==> config.mk <==
export PLATFORM = asap7
export DESIGN_NAME = fmul_share_ctrl_flat
export DESIGN_NICKNAME = d
export VERILOG_FILES = /design/src/rtl/fmul_share_ctrl_if.sv /design/src/rtl/fmul_share_ctrl.sv /design/src/flat_wrapper.sv
export SDC_FILE = /design/constraint.sdc
export NUM_CORES = 1
export LEC_CHECK = 0
export ABC_AREA = 1
export BUFFER_PORTS_ARGS = -buffer_cell BUFx2_ASAP7_75t_R
export CAP_MARGIN = 0
export CORE_MARGIN = 1
export CORE_UTILIZATION = 30
export CORNER = TC
export CTS_CLUSTER_SIZE = 40
export DETAILED_ROUTE_END_ITERATION = 10
export GPL_TIMING_DRIVEN = 0
export PLACE_DENSITY_LB_ADDON = 0.2
export SYNTH_ARGS = -nofsm -noshare
export SYNTH_HDL_FRONTEND = slang
export SYNTH_SLANG_ARGS = --single-unit
export TNS_END_PERCENT = 10
==> constraint.sdc <==
# times in ps, capacitances in fF
create_clock -name clk -period 1277 [get_ports clk]
set_input_delay 63.85 -clock clk [delete_from_list [all_inputs] [get_ports clk]]
set_output_delay 63.85 -clock clk [all_outputs]
set_load 1 [all_outputs]
==> src/rtl/fmul_share_ctrl_if.sv <==
// rtl/fmul_share_ctrl_if.sv - requester, multiplier and response signal bundle for fmul_share_ctrl
//
// Purpose: groups everything between the sharing controller and its
// neighbours. The master modport is the controller's view; the slave
// modport is the view of the surrounding system (requesters, the shared
// multiplier and the response consumer).
//
// Signals:
//   req          requester request levels, one bit per requester
//   a_bus/b_bus  packed operands, requester k at [32k+31:32k]
//   gnt          one-hot one-cycle grant pulse
//   busy         controller not idle
//   mul_A/mul_B  operands held for the multiplier
//   mul_start    multiplier start level
//   mul_result   multiplier product
//   mul_done_sig multiplier {over,under,zero,done}
//   resp_*       tagged one-cycle response

interface fmul_share_ctrl_if #(
    parameter int NUM_REQ = 4,
    parameter int ID_W    = 2
);
    logic [NUM_REQ-1:0]    req;
    logic [32*NUM_REQ-1:0] a_bus;
    logic [32*NUM_REQ-1:0] b_bus;
    logic [NUM_REQ-1:0]    gnt;
    logic                  busy;
    logic [31:0]           mul_A;
    logic [31:0]           mul_B;
    logic                  mul_start;
    logic [31:0]           mul_result;
    logic [3:0]            mul_done_sig;
    logic                  resp_valid;
    logic [ID_W-1:0]       resp_id;
    logic [31:0]           resp_result;
    logic [2:0]            resp_flags;

    modport master (
        input  req, a_bus, b_bus, mul_result, mul_done_sig,
        output gnt, busy, mul_A, mul_B, mul_start,
               resp_valid, resp_id, resp_result, resp_flags
    );

    modport slave (
        output req, a_bus, b_bus, mul_result, mul_done_sig,
        input  gnt, busy, mul_A, mul_B, mul_start,
               resp_valid, resp_id, resp_result, resp_flags
    );
endinterface

==> src/rtl/fmul_share_ctrl.sv <==
// rtl/fmul_share_ctrl.sv - round-robin sharing controller for one multi-cycle float multiplier
//
// Purpose: arbitrates NUM_REQ requesters onto a single start/done float
// multiplier, holds the operands and start level for the whole operation,
// and returns a tagged one-cycle response. Operands with a zero exponent
// (zero or denormal) never reach the multiplier because it forces the
// implicit leading 1; they are answered directly with a signed zero.
//
// Ports:
//   clk  system clock, rising edge
//   rst  asynchronous active-high reset
//   bus  fmul_share_ctrl_if.master: requests/operands in, grant out,
//        multiplier operands/start out, result/status in, response out

module fmul_share_ctrl #(
    parameter int NUM_REQ = 4,
    parameter int ID_W    = 2
) (
    input  logic                clk,
    input  logic                rst,
    fmul_share_ctrl_if.master   bus
);

    typedef enum logic [1:0] {
        IDLE = 2'd0,
        RUN  = 2'd1,
        RESP = 2'd2
    } state_t;

    state_t          state;
    logic [ID_W-1:0] rrPtr;
    logic [ID_W-1:0] curId;
    logic [31:0]     mulA;
    logic [31:0]     mulB;
    logic            respValid;
    logic [ID_W-1:0] respId;
    logic [31:0]     respResult;
    logic [2:0]      respFlags;

    logic            found;
    logic [ID_W-1:0] pick;
    logic [31:0]     selA;
    logic [31:0]     selB;
    logic            bypass;

    // First requesting slot strictly after the last granted one, wrapping
    // around, so the last winner has lowest priority next time.
    always_comb begin
        found = 1'b0;
        pick  = '0;
        for (int i = 1; i <= NUM_REQ; i++) begin
            if (!found && bus.req[(int'(rrPtr) + i) % NUM_REQ]) begin
                found = 1'b1;
                pick  = ID_W'((int'(rrPtr) + i) % NUM_REQ);
            end
        end
    end

    assign selA   = bus.a_bus[32*int'(pick) +: 32];
    assign selB   = bus.b_bus[32*int'(pick) +: 32];
    assign bypass = (selA[30:23] == 8'd0) || (selB[30:23] == 8'd0);

    always_ff @(posedge clk or posedge rst) begin
        if (rst) begin
            state      <= IDLE;
            rrPtr      <= ID_W'(NUM_REQ - 1);
            curId      <= '0;
            mulA       <= '0;
            mulB       <= '0;
            respValid  <= 1'b0;
            respId     <= '0;
            respResult <= '0;
            respFlags  <= '0;
        end else begin
            case (state)
                IDLE: begin
                    respValid <= 1'b0;
                    if (found) begin
                        rrPtr <= pick;
                        curId <= pick;
                        mulA  <= selA;
                        mulB  <= selB;
                        if (bypass) begin
                            // Product of a zero/denormal is a zero carrying the product sign.
                            respValid  <= 1'b1;
                            respId     <= pick;
                            respResult <= {selA[31] ^ selB[31], 31'd0};
                            respFlags  <= 3'b001;
                            state      <= RESP;
                        end else begin
                            state <= RUN;
                        end
                    end
                end
                RUN: begin
                    if (bus.mul_done_sig[0]) begin
                        respValid  <= 1'b1;
                        respId     <= curId;
                        respResult <= bus.mul_result;
                        respFlags  <= bus.mul_done_sig[3:1];
                        state      <= RESP;
                    end
                end
                RESP: begin
                    respValid <= 1'b0;
                    state     <= IDLE;
                end
                default: begin
                    respValid <= 1'b0;
                    state     <= IDLE;
                end
            endcase
        end
    end

    // Grant is combinational so operands are sampled in the grant cycle;
    // it is gated by rst so every output is low while reset is asserted.
    assign bus.gnt         = (state == IDLE && found && !rst) ? (NUM_REQ'(1) << pick) : '0;
    assign bus.busy        = (state != IDLE);
    // Start stays high through the capture cycle so the multiplier's last
    // step clears its own counter.
    assign bus.mul_start   = (state == RUN);
    assign bus.mul_A       = mulA;
    assign bus.mul_B       = mulB;
    assign bus.resp_valid  = respValid;
    assign bus.resp_id     = respId;
    assign bus.resp_result = respResult;
    assign bus.resp_flags  = respFlags;

endmodule
==> src/flat_wrapper.sv <==
// flat-port wrapper written by rule: the top's interface ports become plain ports
module fmul_share_ctrl_flat 
#(
    parameter int NUM_REQ = 4,
    parameter int ID_W    = 2
)
  (clk, rst, bus_req, bus_a_bus, bus_b_bus, bus_mul_result, bus_mul_done_sig, bus_gnt, bus_busy, bus_mul_A, bus_mul_B, bus_mul_start, bus_resp_valid, bus_resp_id, bus_resp_result, bus_resp_flags);
  fmul_share_ctrl_if #(.NUM_REQ(NUM_REQ), .ID_W(ID_W)) bus_i ();
  input  logic clk;
  input  logic rst;
  input wire logic [$bits(bus_i.req)-1:0] bus_req;
  input wire logic [$bits(bus_i.a_bus)-1:0] bus_a_bus;
  input wire logic [$bits(bus_i.b_bus)-1:0] bus_b_bus;
  input wire logic [$bits(bus_i.mul_result)-1:0] bus_mul_result;
  input wire logic [$bits(bus_i.mul_done_sig)-1:0] bus_mul_done_sig;
  output wire logic [$bits(bus_i.gnt)-1:0] bus_gnt;
  output wire logic [$bits(bus_i.busy)-1:0] bus_busy;
  output wire logic [$bits(bus_i.mul_A)-1:0] bus_mul_A;
  output wire logic [$bits(bus_i.mul_B)-1:0] bus_mul_B;
  output wire logic [$bits(bus_i.mul_start)-1:0] bus_mul_start;
  output wire logic [$bits(bus_i.resp_valid)-1:0] bus_resp_valid;
  output wire logic [$bits(bus_i.resp_id)-1:0] bus_resp_id;
  output wire logic [$bits(bus_i.resp_result)-1:0] bus_resp_result;
  output wire logic [$bits(bus_i.resp_flags)-1:0] bus_resp_flags;
  assign bus_i.req = bus_req;
  assign bus_i.a_bus = bus_a_bus;
  assign bus_i.b_bus = bus_b_bus;
  assign bus_i.mul_result = bus_mul_result;
  assign bus_i.mul_done_sig = bus_mul_done_sig;
  assign bus_gnt = bus_i.gnt;
  assign bus_busy = bus_i.busy;
  assign bus_mul_A = bus_i.mul_A;
  assign bus_mul_B = bus_i.mul_B;
  assign bus_mul_start = bus_i.mul_start;
  assign bus_resp_valid = bus_i.resp_valid;
  assign bus_resp_id = bus_i.resp_id;
  assign bus_resp_result = bus_i.resp_result;
  assign bus_resp_flags = bus_i.resp_flags;
  fmul_share_ctrl #(.NUM_REQ(NUM_REQ), .ID_W(ID_W)) u_core (.clk(clk), .rst(rst), .bus(bus_i));
endmodule
==> report_table.html, run 1 <==
<table>
<tr><th>Metric</th><th>Value</th></tr>
<tr><th colspan="2">Synthesis</th></tr>
<tr><td>List of most frequent post-synthesis cells</td><td>INVx1 (220), DFFASRHQNx1 (108), AO21x1 (105)</td></tr>
<tr><td>Cell type with the highest aggregate area in the netlist</td><td>DFFASRHQNx1</td></tr>
<tr><td>Most repeated cell in the gate-level netlist after synthesis</td><td>INVx1</td></tr>
<tr><td>Fraction of the yosys area taken by sequential cells</td><td>37.41%</td></tr>
<tr><td>FF+latch count, synth</td><td>108</td></tr>
<tr><td>Synth area leaders</td><td>DFFASRHQNx1 (37%), INVx1 (8.8%), AO21x1 (8.4%)</td></tr>
<tr><td>Area of the mapped netlist</td><td>109.4 um2</td></tr>
<tr><td>Fraction of post-synthesis cell area in the top cell type by area</td><td>37.41%</td></tr>
<tr><td>Number of distinct standard cells referenced by the synthesized netlist</td><td>26</td></tr>
<tr><td>Compound-gate portion of the synthesized area</td><td>33.89%</td></tr>
<tr><td>Largest family of logic cells by synthesized area</td><td>compound AO/OA/AOI/OAI gates</td></tr>
<tr><td>Xor and xnor fraction of the mapped netlist area</td><td>0.2931%</td></tr>
<tr><td>Yosys Warn Count</td><td>1</td></tr>
<tr><td>Synth async-reset ratio</td><td>100.0%</td></tr>
<tr><td>Adder and majority gate portion of the synthesized area</td><td>0%</td></tr>
<tr><td>Count of mapped cells out of synthesis</td><td>906</td></tr>
<tr><td>Simple-gate area share of the yosys netlist</td><td>15.21%</td></tr>
<tr><td>Most common flop cell mapped by yosys</td><td>DFFASRHQNx1</td></tr>
<tr><td>Avg Cell Area, Syn</td><td>0.1208 um2</td></tr>
<tr><th colspan="2">Timing</th></tr>
<tr><td>Final period utilization</td><td>50.28%</td></tr>
<tr><td>Worst slew slack as a fraction of its limit</td><td>67.28%</td></tr>
<tr><td>Clock skew</td><td>5.758 ps</td></tr>
<tr><td>RSZ-0062 raised after global routing</td><td>false</td></tr>
<tr><td>Max Fclk</td><td>1558 MHz</td></tr>
<tr><td>Setup total negative slack</td><td>0 ps</td></tr>
<tr><td>Total of endpoints with negative setup slack in the final report</td><td>0</td></tr>
<tr><td>Max-slew violation count</td><td>0</td></tr>
<tr><td>Final Hold Fails</td><td>0</td></tr>
<tr><td>Minimum clock period after layout</td><td>642.0 ps</td></tr>
<tr><td>Pin slew with the least headroom to its limit</td><td>104.7 ps</td></tr>
<tr><th colspan="2">Setup path</th></tr>
<tr><td>Worst R2R Setup Slack</td><td>717 ps</td></tr>
<tr><td>Crit path DAT</td><td>578 ps</td></tr>
<tr><td>Data required time of the worst path</td><td>1213 ps</td></tr>
<tr><td>Worst setup SP type</td><td>register</td></tr>
<tr><td>Critical Path End Type</td><td>primary output</td></tr>
<tr><td>Crit path max fanout</td><td>10</td></tr>
<tr><td>Worst Path Class, Setup</td><td>reg2out</td></tr>
<tr><th colspan="2">Floorplanning</th></tr>
<tr><td>Die area</td><td>445.2 um2</td></tr>
<tr><td>Die H</td><td>21.10 um</td></tr>
<tr><td>Overall die width</td><td>21.10 um</td></tr>
<tr><td>Boundary Pins</td><td>406</td></tr>
<tr><td>Initial core utilization</td><td>30.38%</td></tr>
<tr><td>Placement row count</td><td>70</td></tr>
<tr><td>Core ar.</td><td>360.3 um2</td></tr>
<tr><th colspan="2">Clock network</th></tr>
<tr><td>Buffer type at the clock tree root</td><td>BUFx4</td></tr>
<tr><td>CTS buffer count</td><td>9</td></tr>
<tr><td>Register clock-pin slew on the reported worst setup and hold paths</td><td>33 ps</td></tr>
<tr><td>Number of gates resized after CTS</td><td>0</td></tr>
<tr><td>Number of post-CTS setup repair buffers</td><td>0</td></tr>
<tr><td>Level count of the clock H-tree</td><td>3</td></tr>
<tr><td>CTS hold repair buffers</td><td>0</td></tr>
<tr><td>Clock Sinks</td><td>108</td></tr>
<tr><td>Buffer depth of the longest clock path</td><td>2</td></tr>
<tr><td>CTS tree</td><td>built</td></tr>
<tr><td>Insertion delay of the later-clocked pin in the worst-skew pair</td><td>69 ps</td></tr>
<tr><th colspan="2">Place</th></tr>
<tr><td>Post-DP HPWL</td><td>2.896 mm</td></tr>
<tr><td>Final weighted congestion of routability-driven global placement</td><td>0.5587</td></tr>
<tr><td>Placed cells</td><td>1560</td></tr>
<tr><td>Quantity of I/O buffers inserted on ports</td><td>405</td></tr>
<tr><th colspan="2">Detailed routing</th></tr>
<tr><td>Number of vias per cell</td><td>6.241</td></tr>
<tr><td>Routed length per placed instance</td><td>2.201 um</td></tr>
<tr><td>Final wirelength</td><td>3.469 mm</td></tr>
<tr><td>DRC marker count from the first detailed-route iteration</td><td>120</td></tr>
<tr><td>DR vias</td><td>9836</td></tr>
<tr><td>Remaining antenna violation count after routing</td><td>0</td></tr>
<tr><td>Count of TritonRoute iterations in the first routing pass</td><td>3</td></tr>
<tr><td>Remaining DRCs</td><td>0</td></tr>
<tr><th colspan="2">Cells and area</th></tr>
<tr><td>Total inserted antenna cells</td><td>0</td></tr>
<tr><td>Area of the multi-input gates</td><td>54.06 um2</td></tr>
<tr><td>Area occupied by registers</td><td>40.94 um2</td></tr>
<tr><td>Fraction of layout instances using a drive strength above 1</td><td>37.60%</td></tr>
<tr><td>Number of non-filler instances in the completed layout</td><td>1576</td></tr>
<tr><td>Post-layout nets</td><td>1729</td></tr>
<tr><td>Layout overhead on the synthesized area</td><td>37.62%</td></tr>
<tr><td>Final-layout fill cell count</td><td>2000</td></tr>
<tr><th colspan="2">Run status</th></tr>
<tr><td>Outcome</td><td>complete, no violations</td></tr>
<tr><th colspan="2">GRT</th></tr>
<tr><td>First-pass GRT wire length</td><td>5.253 mm</td></tr>
<tr><td>Maximum number of pins on one net before global-route repair</td><td>43</td></tr>
<tr><td>Total track usage</td><td>9.365%</td></tr>
<tr><td>Total gr overflow</td><td>0</td></tr>
<tr><td>Vias in the first global route</td><td>9360</td></tr>
<tr><th colspan="2">Worst hold path</th></tr>
<tr><td>HP Class</td><td>in2async</td></tr>
<tr><th colspan="2">Job</th></tr>
<tr><td>Max capacitance violation total</td><td>0</td></tr>
</table>
-- kinds of logic after synthesis --
kind of cell	count (synthesis)
simple gates	185
buf+inv	280
other cells	1
flops	108
xor+xnor	2
compound gates	330
-- cell usage in the layout, fill, tap and decap left out, drive strengths merged, types with 2 or more instances in the layout --
| master | count |
|---|---|
| AND2 | 5 |
| AND3 | 10 |
| AO21 | 105 |
| AO22 | 62 |
| AOI21 | 39 |
| BUF | 479 |
| DFFASRHQN | 108 |
| INV | 224 |
| NAND2 | 49 |
| NAND3 | 2 |
| NOR2 | 83 |
| NOR3 | 2 |
| OA21 | 14 |
| OA22 | 32 |
| OAI21 | 77 |
| OR3 | 34 |
| TIEHI | 108 |
-- layer usage --
| metal | wire length, um | GRT usage [%] | vias to the layer above |
|---|---|---|---|
| M1 | - | - | 3855 |
| M2 | 1281 | 20.09 | 5025 |
| M3 | 1468 | 16.81 | 697 |
| M4 | 439 | 4.923 | 251 |
| M5 | 278 | 4.659 | 4 |
| M6 | 0 | 0 | 4 |
| M7 | 0 | 0 | - |
-- final timing paths --
kind                                       startpoint                         end  depth (start not counted)
setup reg to reg                      u_core.rrPtr[0]   u_core.bus.resp_result[6]                         20
setup / recovery                      u_core.rrPtr[0]                  bus_gnt[0]                         15
min in group clk                    bus_mul_result[3]   u_core.bus.resp_result[3]                          4
hold reg to reg            u_core.bus.resp_result[29]  u_core.bus.resp_result[29]                          1
hold / removal                                    rst        u_core.bus.mul_B[21]                          2
max in group asynchronous                         rst             u_core.rrPtr[1]                          3
-- through the flow --
step / util (%) / setup WS [ps] / hold slack [ps] / area (um2)
2_1_floorplan: - / 735.2 / 54.75 / 114.1
3_3_place_gp: 41.00 / 571.4 / 56.14 / 147.7
3_5_place_dp: 41.25 / 710.9 / 56.53 / 148.6
4_1_cts: 41.80 / 625.7 / 11.59 / 150.6
5_1_grt: 41.80 / 598.4 / 11.61 / 150.6
6_report: 41.80 / 635.0 / 15.38 / 150.6
-- registers in the layout, summed over array words and instances, names as in the netlist --
name / flops
u_core.bus.resp_id: 2
u_core.bus.resp_valid: 1
u_core.bus.resp_result: 32
u_core.state: 2
u_core.bus.mul_A: 32
u_core.rrPtr: 2
u_core.bus.mul_B: 32
u_core.bus.resp_flags: 3
u_core.curId: 2
-- final cells by class --
type	instances	share of cell area [%]
clock buffers	13	1.113
inverters	221	6.447
flip-flops and latches	108	27.18
tie cells	108	3.137
plain buffers	59	3.127
repair buffers	407	20.18
multi-input cells	517	35.90
well taps	140	2.711
clock inverters	3	0.2033
-- critical path, cell delays in order (launching register included) --
cell	delay, ps
DFFASRHQNx1	81
INVx2	36
NAND2x1	22
AOI21x1	24
NOR2x2	25
NAND2x1	22
NAND2x2	20
OAI21x1	12
BUFx4f	29
BUFx3	37
INVx1	28
NOR2x1	31
BUFx2	42
BUFx2	40
AND3x1	30
BUFx2	20
Power of run 1 is not shown: default switching activity piles up to over one toggle a cycle in this logic, so the estimate is an artifact.
==> run 2, diff against run 1 <==
==> constraint.sdc (replaced) <==
# times in ps, capacitances in fF
create_clock -name clk -period 660 [get_ports clk]
set_input_delay 33 -clock clk [delete_from_list [all_inputs] [get_ports clk]]
set_output_delay 33 -clock clk [all_outputs]
set_load 1 [all_outputs]
==> run 2 against run 1 <==
  * Critical path depth is the same
  * Clock skew grew 0.12 ps
  * Core utilization grew 2.0 points
  * Hold slack lost 10 ps
  * Wire length grew 1.2%
  * Via count grew 4.3%
  * Flip-flop and latch count is the same
  * Cell count grew 6.2%
  * Die area is the same
  * Clock-buffer cell count is the same
  * Register-to-register slack lost 620 ps
  * Non-clock buffer count grew 98
  * Largest cell class unchanged
==> report_table.html, run 2 (synthesis results as in run 1) <==
<table>
<tr><th>Metric</th><th>Value</th></tr>
<tr><th colspan="2">Place</th></tr>
<tr><td>Post-DP HPWL</td><td>2.896 mm (unchanged)</td></tr>
<tr><td>Final weighted congestion of routability-driven global placement</td><td>0.5587 (unchanged)</td></tr>
<tr><td>Quantity of I/O buffers inserted on ports</td><td>405 (unchanged)</td></tr>
<tr><td>Placed Instance Area</td><td>148.6 um2 (unchanged)</td></tr>
<tr><th colspan="2">Clock network</th></tr>
<tr><td>Buffer depth of the longest clock path</td><td>2 (unchanged)</td></tr>
<tr><td>Register clock-pin slew on the reported worst setup and hold paths</td><td>33 ps (about the same)</td></tr>
<tr><td>CTS buffer count</td><td>9 (unchanged)</td></tr>
<tr><td>Buffer type at the clock tree root</td><td>BUFx4</td></tr>
<tr><td>Insertion delay of the later-clocked pin in the worst-skew pair</td><td>69 ps (about the same)</td></tr>
<tr><td>Clock Sinks</td><td>108 (unchanged)</td></tr>
<tr><td>CTS tree</td><td>built</td></tr>
<tr><td>Level count of the clock H-tree</td><td>3 (unchanged)</td></tr>
<tr><td>Number of post-CTS setup repair buffers</td><td>0 (unchanged)</td></tr>
<tr><th colspan="2">GRT</th></tr>
<tr><td>Vias in the first global route</td><td>9785 (+4.5%)</td></tr>
<tr><td>Maximum number of pins on one net before global-route repair</td><td>43 (unchanged)</td></tr>
<tr><td>Total gr overflow</td><td>0 (unchanged)</td></tr>
<tr><td>First-pass GRT wire length</td><td>5.364 mm (+2.1%)</td></tr>
<tr><td>Total track usage</td><td>9.484% (+0.12 points)</td></tr>
<tr><th colspan="2">Timing</th></tr>
<tr><td>Setup total negative slack</td><td>0 ps (unchanged)</td></tr>
<tr><td>Worst slew slack as a fraction of its limit</td><td>67.23% (about the same)</td></tr>
<tr><td>Total of endpoints with negative setup slack in the final report</td><td>0 (unchanged)</td></tr>
<tr><td>Final Hold Fails</td><td>0 (unchanged)</td></tr>
<tr><td>Max-slew violation count</td><td>0 (unchanged)</td></tr>
<tr><td>RSZ-0062 raised after global routing</td><td>false</td></tr>
<tr><td>Max Fclk</td><td>1635 MHz</td></tr>
<tr><td>Pin slew with the least headroom to its limit</td><td>104.9 ps (+0.1731 ps)</td></tr>
<tr><td>Final period utilization</td><td>92.65%</td></tr>
<tr><td>Minimum clock period after layout</td><td>611.5 ps</td></tr>
<tr><td>Clock skew</td><td>5.882 ps (+0.1242 ps)</td></tr>
<tr><th colspan="2">Cells and area</th></tr>
<tr><td>Total inserted antenna cells</td><td>0 (unchanged)</td></tr>
<tr><td>Layout overhead on the synthesized area</td><td>44.15%</td></tr>
<tr><td>Post-layout nets</td><td>1827 (+5.7%)</td></tr>
<tr><td>Fraction of layout instances using a drive strength above 1</td><td>41.59% (+4.0 points)</td></tr>
<tr><td>Most common library cell in the layout ignoring fill and taps</td><td>BUFx2</td></tr>
<tr><td>Most used cells in the layout excluding fill and tap cells</td><td>BUFx2 (554), INVx1 (219), DFFASRHQNx1 (108), TIEHIx1 (108), AO21x1 (105)</td></tr>
<tr><td>Design Area, Final</td><td>157.8 um2 (+4.7%)</td></tr>
<tr><th colspan="2">Setup path</th></tr>
<tr><td>Crit path max fanout</td><td>10 (unchanged)</td></tr>
<tr><td>Worst Path Class, Setup</td><td>reg2out</td></tr>
<tr><td>Critical Path End Type</td><td>primary output</td></tr>
<tr><td>Worst setup SP type</td><td>register</td></tr>
<tr><td>Data required time of the worst path</td><td>627 ps (-586 ps)</td></tr>
<tr><td>Crit path DAT</td><td>578 ps (about the same)</td></tr>
<tr><th colspan="2">Floorplanning</th></tr>
<tr><td>Die area</td><td>445.2 um2 (unchanged)</td></tr>
<tr><td>Die H</td><td>21.10 um (unchanged)</td></tr>
<tr><td>Placement row count</td><td>70 (unchanged)</td></tr>
<tr><td>Initial core utilization</td><td>30.38% (unchanged)</td></tr>
<tr><td>Boundary Pins</td><td>406 (unchanged)</td></tr>
<tr><td>Overall die width</td><td>21.10 um (unchanged)</td></tr>
<tr><td>Core ar.</td><td>360.3 um2 (unchanged)</td></tr>
<tr><th colspan="2">Detailed routing</th></tr>
<tr><td>DRC marker count from the first detailed-route iteration</td><td>116 (-3.3%)</td></tr>
<tr><td>Final wirelength</td><td>3.512 mm (+1.2%)</td></tr>
<tr><td>DR vias</td><td>10260 (+4.3%)</td></tr>
<tr><td>M4 wire len</td><td>426 um (-3.0%)</td></tr>
<tr><td>Remaining antenna violation count after routing</td><td>0 (unchanged)</td></tr>
<tr><td>Count of TritonRoute iterations in the first routing pass</td><td>3 (unchanged)</td></tr>
<tr><td>Routed length on M3</td><td>1.532 mm (+4.4%)</td></tr>
<tr><td>Routed length per placed instance</td><td>2.098 um (-4.7%)</td></tr>
<tr><td>Number of vias per cell</td><td>6.126 (-1.8%)</td></tr>
<tr><td>M2 wire length</td><td>1.305 mm (+1.9%)</td></tr>
<tr><td>Remaining DRCs</td><td>0 (unchanged)</td></tr>
<tr><th colspan="2">Worst hold path</th></tr>
<tr><td>HP Class</td><td>in2reg</td></tr>
<tr><th colspan="2">Run status</th></tr>
<tr><td>Outcome</td><td>complete, no violations</td></tr>
<tr><th colspan="2">Job</th></tr>
<tr><td>Max capacitance violation total</td><td>0 (unchanged)</td></tr>
</table>
## run 2: cell count changes in the layout (fill, tap and decap cells not counted), sizes merged
cell  before  now
BUF      479  577
## run 2: final timing paths
path / start / endpoint / slack, ps / depth (start not counted)
worst min register to register: u_core.bus.resp_result[29] / u_core.bus.resp_result[29] / 54 / 1
max in group asynchronous: rst / u_core.rrPtr[1] / 528 / 5
worst max register to register: u_core.rrPtr[0] / u_core.bus.resp_result[9] / 100 / 20
worst max-delay path: u_core.rrPtr[0] / bus_gnt[0] / 49 / 15
worst min-delay path: bus_mul_result[3] / u_core.bus.resp_result[3] / 5 / 5
min in group asynchronous: rst / u_core.bus.mul_B[21] / 19 / 4
## run 2: worst max-delay path, cell delays in order (launching register included)
cell	delay, ps
DFFASRHQNx1	81
INVx2	36
NAND2x1	22
AOI21x1	24
NOR2x2	25
NAND2x1	22
NAND2x2	20
OAI21x1	12
BUFx4f	29
BUFx3	37
INVx1	27
NOR2x1	30
BUFx2	43
BUFx2	40
AND3x1	30
BUFx2	20
## run 2: layer usage
metal / vias up / track usage [%]
M1: 4051 / -
M6: 2 / 0
M7: - / 0
M4: 233 / 4.656
M5: 2 / 4.193
M2: 5234 / 20.51
M3: 733 / 17.53
## run 2: layout make-up
| type | instances | area, um2 |
|---|---|---|
| multi-input cells | 517 | 54.06 |
| clock inverters | 3 | 0.3062 |
| flip-flops and latches | 108 | 40.94 |
| tie cells | 108 | 4.724 |
| repair buffers | 505 | 37.54 |
| inverters | 221 | 9.710 |
| fillers | 2016 | 202.5 |
| clock buffers | 13 | 1.677 |
| well taps | 140 | 4.082 |
| plain buffers | 59 | 4.709 |
## run 2: per-stage QoR
stage               hold WS, ps  util (%)  cells  worst slack (ps)
floorplan                 48.49         -   1013             164.1
global placement          56.14     41.00   1558             16.09
detailed placement        56.53     41.25   1560             100.5
CTS                      0.1382     43.61   1665             39.57
global route             0.1510     43.79   1674             12.29
finish                    5.141     43.79   1674             48.53
## run 2: what timing repair did
item / in CTS / in global routing
gates resized for setup: 0 / 0
endpoints found under the hold margin: 97 / 9
hold buffers: 89 / 9
Power of run 2 is left out for the same reason.
==> run 3, diff against run 2 <==
--- a/config.mk
+++ b/config.mk
@@ -15,6 +15,7 @@
 export DETAILED_ROUTE_END_ITERATION = 10
 export GPL_TIMING_DRIVEN = 0
 export PLACE_DENSITY_LB_ADDON = 0.2
+export REMOVE_ABC_BUFFERS = 1
 export SYNTH_ARGS = -nofsm -noshare
 export SYNTH_HDL_FRONTEND = slang
 export SYNTH_SLANG_ARGS = --single-unit
==> run 3 against run 2 <==
  * Sequential share of layout area grew 0.089 points
  * Maximum frequency fell by 2.2%
  * Hold slack worse by 0.14 ps
  * Non-clock buffer count decreased by 35
  * Via count fell by 1.1%
  * Core utilization is 0.15 points lower
==> report_table.html, run 3 (synthesis results as in run 1) <==
<table>
<tr><th>Metric</th><th>Value</th></tr>
<tr><th colspan="2">Clock network</th></tr>
<tr><td>Insertion delay of the later-clocked pin in the worst-skew pair</td><td>69 ps (about the same)</td></tr>
<tr><td>CTS tree</td><td>built</td></tr>
<tr><td>Level count of the clock H-tree</td><td>3 (unchanged)</td></tr>
<tr><td>Buffer depth of the longest clock path</td><td>2 (unchanged)</td></tr>
<tr><td>Register clock-pin slew on the reported worst setup and hold paths</td><td>33 ps (about the same)</td></tr>
<tr><td>CTS buffer count</td><td>9 (unchanged)</td></tr>
<tr><td>Buffer type at the clock tree root</td><td>BUFx4</td></tr>
<tr><td>Clock Sinks</td><td>108 (unchanged)</td></tr>
<tr><th colspan="2">Setup path</th></tr>
<tr><td>Buf/Inv on CP</td><td>6 (-1)</td></tr>
<tr><td>CP peak stage delay</td><td>70 ps (-10 ps)</td></tr>
<tr><td>Data required time of the worst path</td><td>708 ps (+81 ps)</td></tr>
<tr><td>CP Cell Sequence</td><td>BUFx3 &gt; BUFx6f &gt; XOR2x2 &gt; OAI21x1 &gt; NAND2x1 &gt; OR3x1 &gt; INVx1 &gt; NOR2x2 &gt; OAI21x1 &gt; NAND2x1 &gt; NOR2x1 &gt; NAND2x1 &gt; NOR2x1 &gt; NOR2x1 &gt; AOI21x1 &gt; BUFx10 &gt; BUFx6f &gt; BUFx10 &gt; OAI21x1</td></tr>
<tr><td>Worst setup SP type</td><td>register</td></tr>
<tr><td>Crit path max fanout</td><td>19 (+9)</td></tr>
<tr><td>Largest delay share family, worst path</td><td>simple AND/OR/NAND/NOR gates</td></tr>
<tr><td>Worst Path Class, Setup</td><td>reg2reg</td></tr>
<tr><td>Worst-path cell with the longest stage delay</td><td>DFFASRHQNx1</td></tr>
<tr><td>Critical Path End Type</td><td>register</td></tr>
<tr><td>Crit path DAT</td><td>673 ps (+95 ps)</td></tr>
<tr><th colspan="2">Timing</th></tr>
<tr><td>Max Fclk</td><td>1600 MHz (-2.2%)</td></tr>
<tr><td>Max-slew violation count</td><td>0 (unchanged)</td></tr>
<tr><td>Minimum clock period after layout</td><td>625.0 ps (+13.52 ps)</td></tr>
<tr><td>Total of endpoints with negative setup slack in the final report</td><td>0 (unchanged)</td></tr>
<tr><td>Worst slew slack as a fraction of its limit</td><td>9.824% (-57 points)</td></tr>
<tr><td>WHS</td><td>5.006 ps (-0.1355 ps)</td></tr>
<tr><td>Pin slew with the least headroom to its limit</td><td>288.6 ps (+183.7 ps)</td></tr>
<tr><td>RSZ-0062 raised after global routing</td><td>false</td></tr>
<tr><td>Final period utilization</td><td>94.70% (+2.0 points)</td></tr>
<tr><td>Clock skew</td><td>6.248 ps (+0.3655 ps)</td></tr>
<tr><td>Final Hold Fails</td><td>0 (unchanged)</td></tr>
<tr><th colspan="2">Floorplanning</th></tr>
<tr><td>Boundary Pins</td><td>406 (unchanged)</td></tr>
<tr><td>Core ar.</td><td>360.3 um2 (unchanged)</td></tr>
<tr><td>Die H</td><td>21.10 um (unchanged)</td></tr>
<tr><td>Die area</td><td>445.2 um2 (unchanged)</td></tr>
<tr><td>Placement row count</td><td>70 (unchanged)</td></tr>
<tr><td>Overall die width</td><td>21.10 um (unchanged)</td></tr>
<tr><td>Initial core utilization</td><td>30.38% (unchanged)</td></tr>
<tr><th colspan="2">GRT</th></tr>
<tr><td>First-pass GRT wire length</td><td>5.255 mm (-2.0%)</td></tr>
<tr><td>Maximum number of pins on one net before global-route repair</td><td>49 (+14%)</td></tr>
<tr><td>Total track usage</td><td>9.203% (-0.28 points)</td></tr>
<tr><td>Vias in the first global route</td><td>9736 (-0.50%)</td></tr>
<tr><td>Total gr overflow</td><td>0 (unchanged)</td></tr>
<tr><th colspan="2">Detailed routing</th></tr>
<tr><td>Final wirelength</td><td>3.415 mm (-2.8%)</td></tr>
<tr><td>DR vias</td><td>10140 (-1.1%)</td></tr>
<tr><td>Count of TritonRoute iterations in the first routing pass</td><td>4 (+1)</td></tr>
<tr><td>Number of vias per cell</td><td>6.184 (+0.94%)</td></tr>
<tr><td>Routed length on M3</td><td>1.473 mm (-3.9%)</td></tr>
<tr><td>Routed length per placed instance</td><td>2.082 um (-0.75%)</td></tr>
<tr><td>M2 wire length</td><td>1.258 mm (-3.6%)</td></tr>
<tr><td>Remaining antenna violation count after routing</td><td>0 (unchanged)</td></tr>
<tr><td>Remaining DRCs</td><td>0 (unchanged)</td></tr>
<tr><td>M4 wire len</td><td>425 um (-0.23%)</td></tr>
<tr><td>DRC marker count from the first detailed-route iteration</td><td>139 (+20%)</td></tr>
<tr><th colspan="2">Run status</th></tr>
<tr><td>Outcome</td><td>complete, no violations</td></tr>
<tr><th colspan="2">Cells and area</th></tr>
<tr><td>Fraction of layout instances using a drive strength above 1</td><td>40.47% (-1.1 points)</td></tr>
<tr><td>Post-layout util</td><td>43.64% (-0.15 points)</td></tr>
<tr><td>Post-layout nets</td><td>1793 (-1.9%)</td></tr>
<tr><td>Layout overhead on the synthesized area</td><td>43.66%</td></tr>
<tr><td>Most common library cell in the layout ignoring fill and taps</td><td>BUFx2</td></tr>
<tr><td>Most used cells in the layout excluding fill and tap cells</td><td>BUFx2 (509), INVx1 (218), DFFASRHQNx1 (108), TIEHIx1 (108), AO21x1 (105)</td></tr>
<tr><td>Total inserted antenna cells</td><td>0 (unchanged)</td></tr>
<tr><th colspan="2">Place</th></tr>
<tr><td>Final weighted congestion of routability-driven global placement</td><td>0.5667 (+1.4%)</td></tr>
<tr><td>Post-DP HPWL</td><td>2.655 mm (-8.3%)</td></tr>
<tr><td>Quantity of I/O buffers inserted on ports</td><td>405 (unchanged)</td></tr>
<tr><th colspan="2">Job</th></tr>
<tr><td>Max capacitance violation total</td><td>0 (unchanged)</td></tr>
<tr><th colspan="2">Worst hold path</th></tr>
<tr><td>HP Class</td><td>in2reg</td></tr>
</table>
## run 3: cell types whose count changed in the layout (fill, tap and decap cells not counted), sizes merged
cell,previous run,this run
BUF,577,542
NAND2,49,50
## run 3: final timing paths
| kind | start | slack [ps] | cells after the start | endpoint |
|---|---|---|---|---|
| max | u_core.rrPtr[0] | 35 | 19 | u_core.bus.resp_result[5] |
| min | bus_mul_result[30] | 5 | 5 | u_core.bus.resp_result[30] |
| max reg2reg | u_core.rrPtr[0] | 35 | 19 | u_core.bus.resp_result[5] |
| min reg2reg | u_core.bus.resp_result[20] | 54 | 1 | u_core.bus.resp_result[20] |
| max in group asynchronous | rst | 526 | 6 | u_core.rrPtr[1] |
| min in group asynchronous | rst | 9 | 4 | u_core.bus.mul_B[4] |
## run 3: layer usage
metal | vias to the layer above | part of all wire (%) | track usage [%]
M1 | 3983 | - | -
M2 | 5172 | 37 | 20.09
M3 | 706 | 43 | 16.64
M4 | 260 | 12 | 4.604
M5 | 10 | 7.5 | 4.256
M6 | 10 | 0 | 0
M7 | - | 0 | 0
## run 3: worst min-delay path, cell delays in order
cell,delay (ps)
BUFx2,15
BUFx2,17
INVx1,6
OR3x1,15
OAI21x1,7
## run 3: layout make-up
type,instances,area (um2)
tie cells,108,4.724
well taps,140,4.082
fillers,2037,203.1
multi-input cells,518,54.40
flip-flops and latches,108,40.94
inverters,221,9.725
repair buffers,529,41.76
clock inverters,3,0.2479
clock buffers,13,1.341
## run 3: stage by stage
| stage | std cells | setup TNS (ps) | cell area (um2) | worst slack [ps] |
|---|---|---|---|---|
| final | 1640 | 0 | 157.2 | 35.00 |
| after CTS | 1622 | 0 | 155.8 | 1.915 |
| after floorplan | 954 | -9720 | 109.4 | -170.0 |
| after global placement | 1499 | -24236 | 143.0 | -341.0 |
| after detailed placement | 1517 | -6151 | 147.4 | -120.9 |
| after global routing | 1640 | 0 | 157.2 | 6.341 |
## run 3: timing repair
item | CTS | global route
hold buffers | 83 | 18
gates resized for setup | 2 | 1
endpoints found under the hold margin | 81 | 18
setup endpoints to repair | 90 | 2
pin swaps | 1 | 0
setup buffers | 5 | 0
cloned | 1 | 0
Power of run 3 is left out for the same reason.
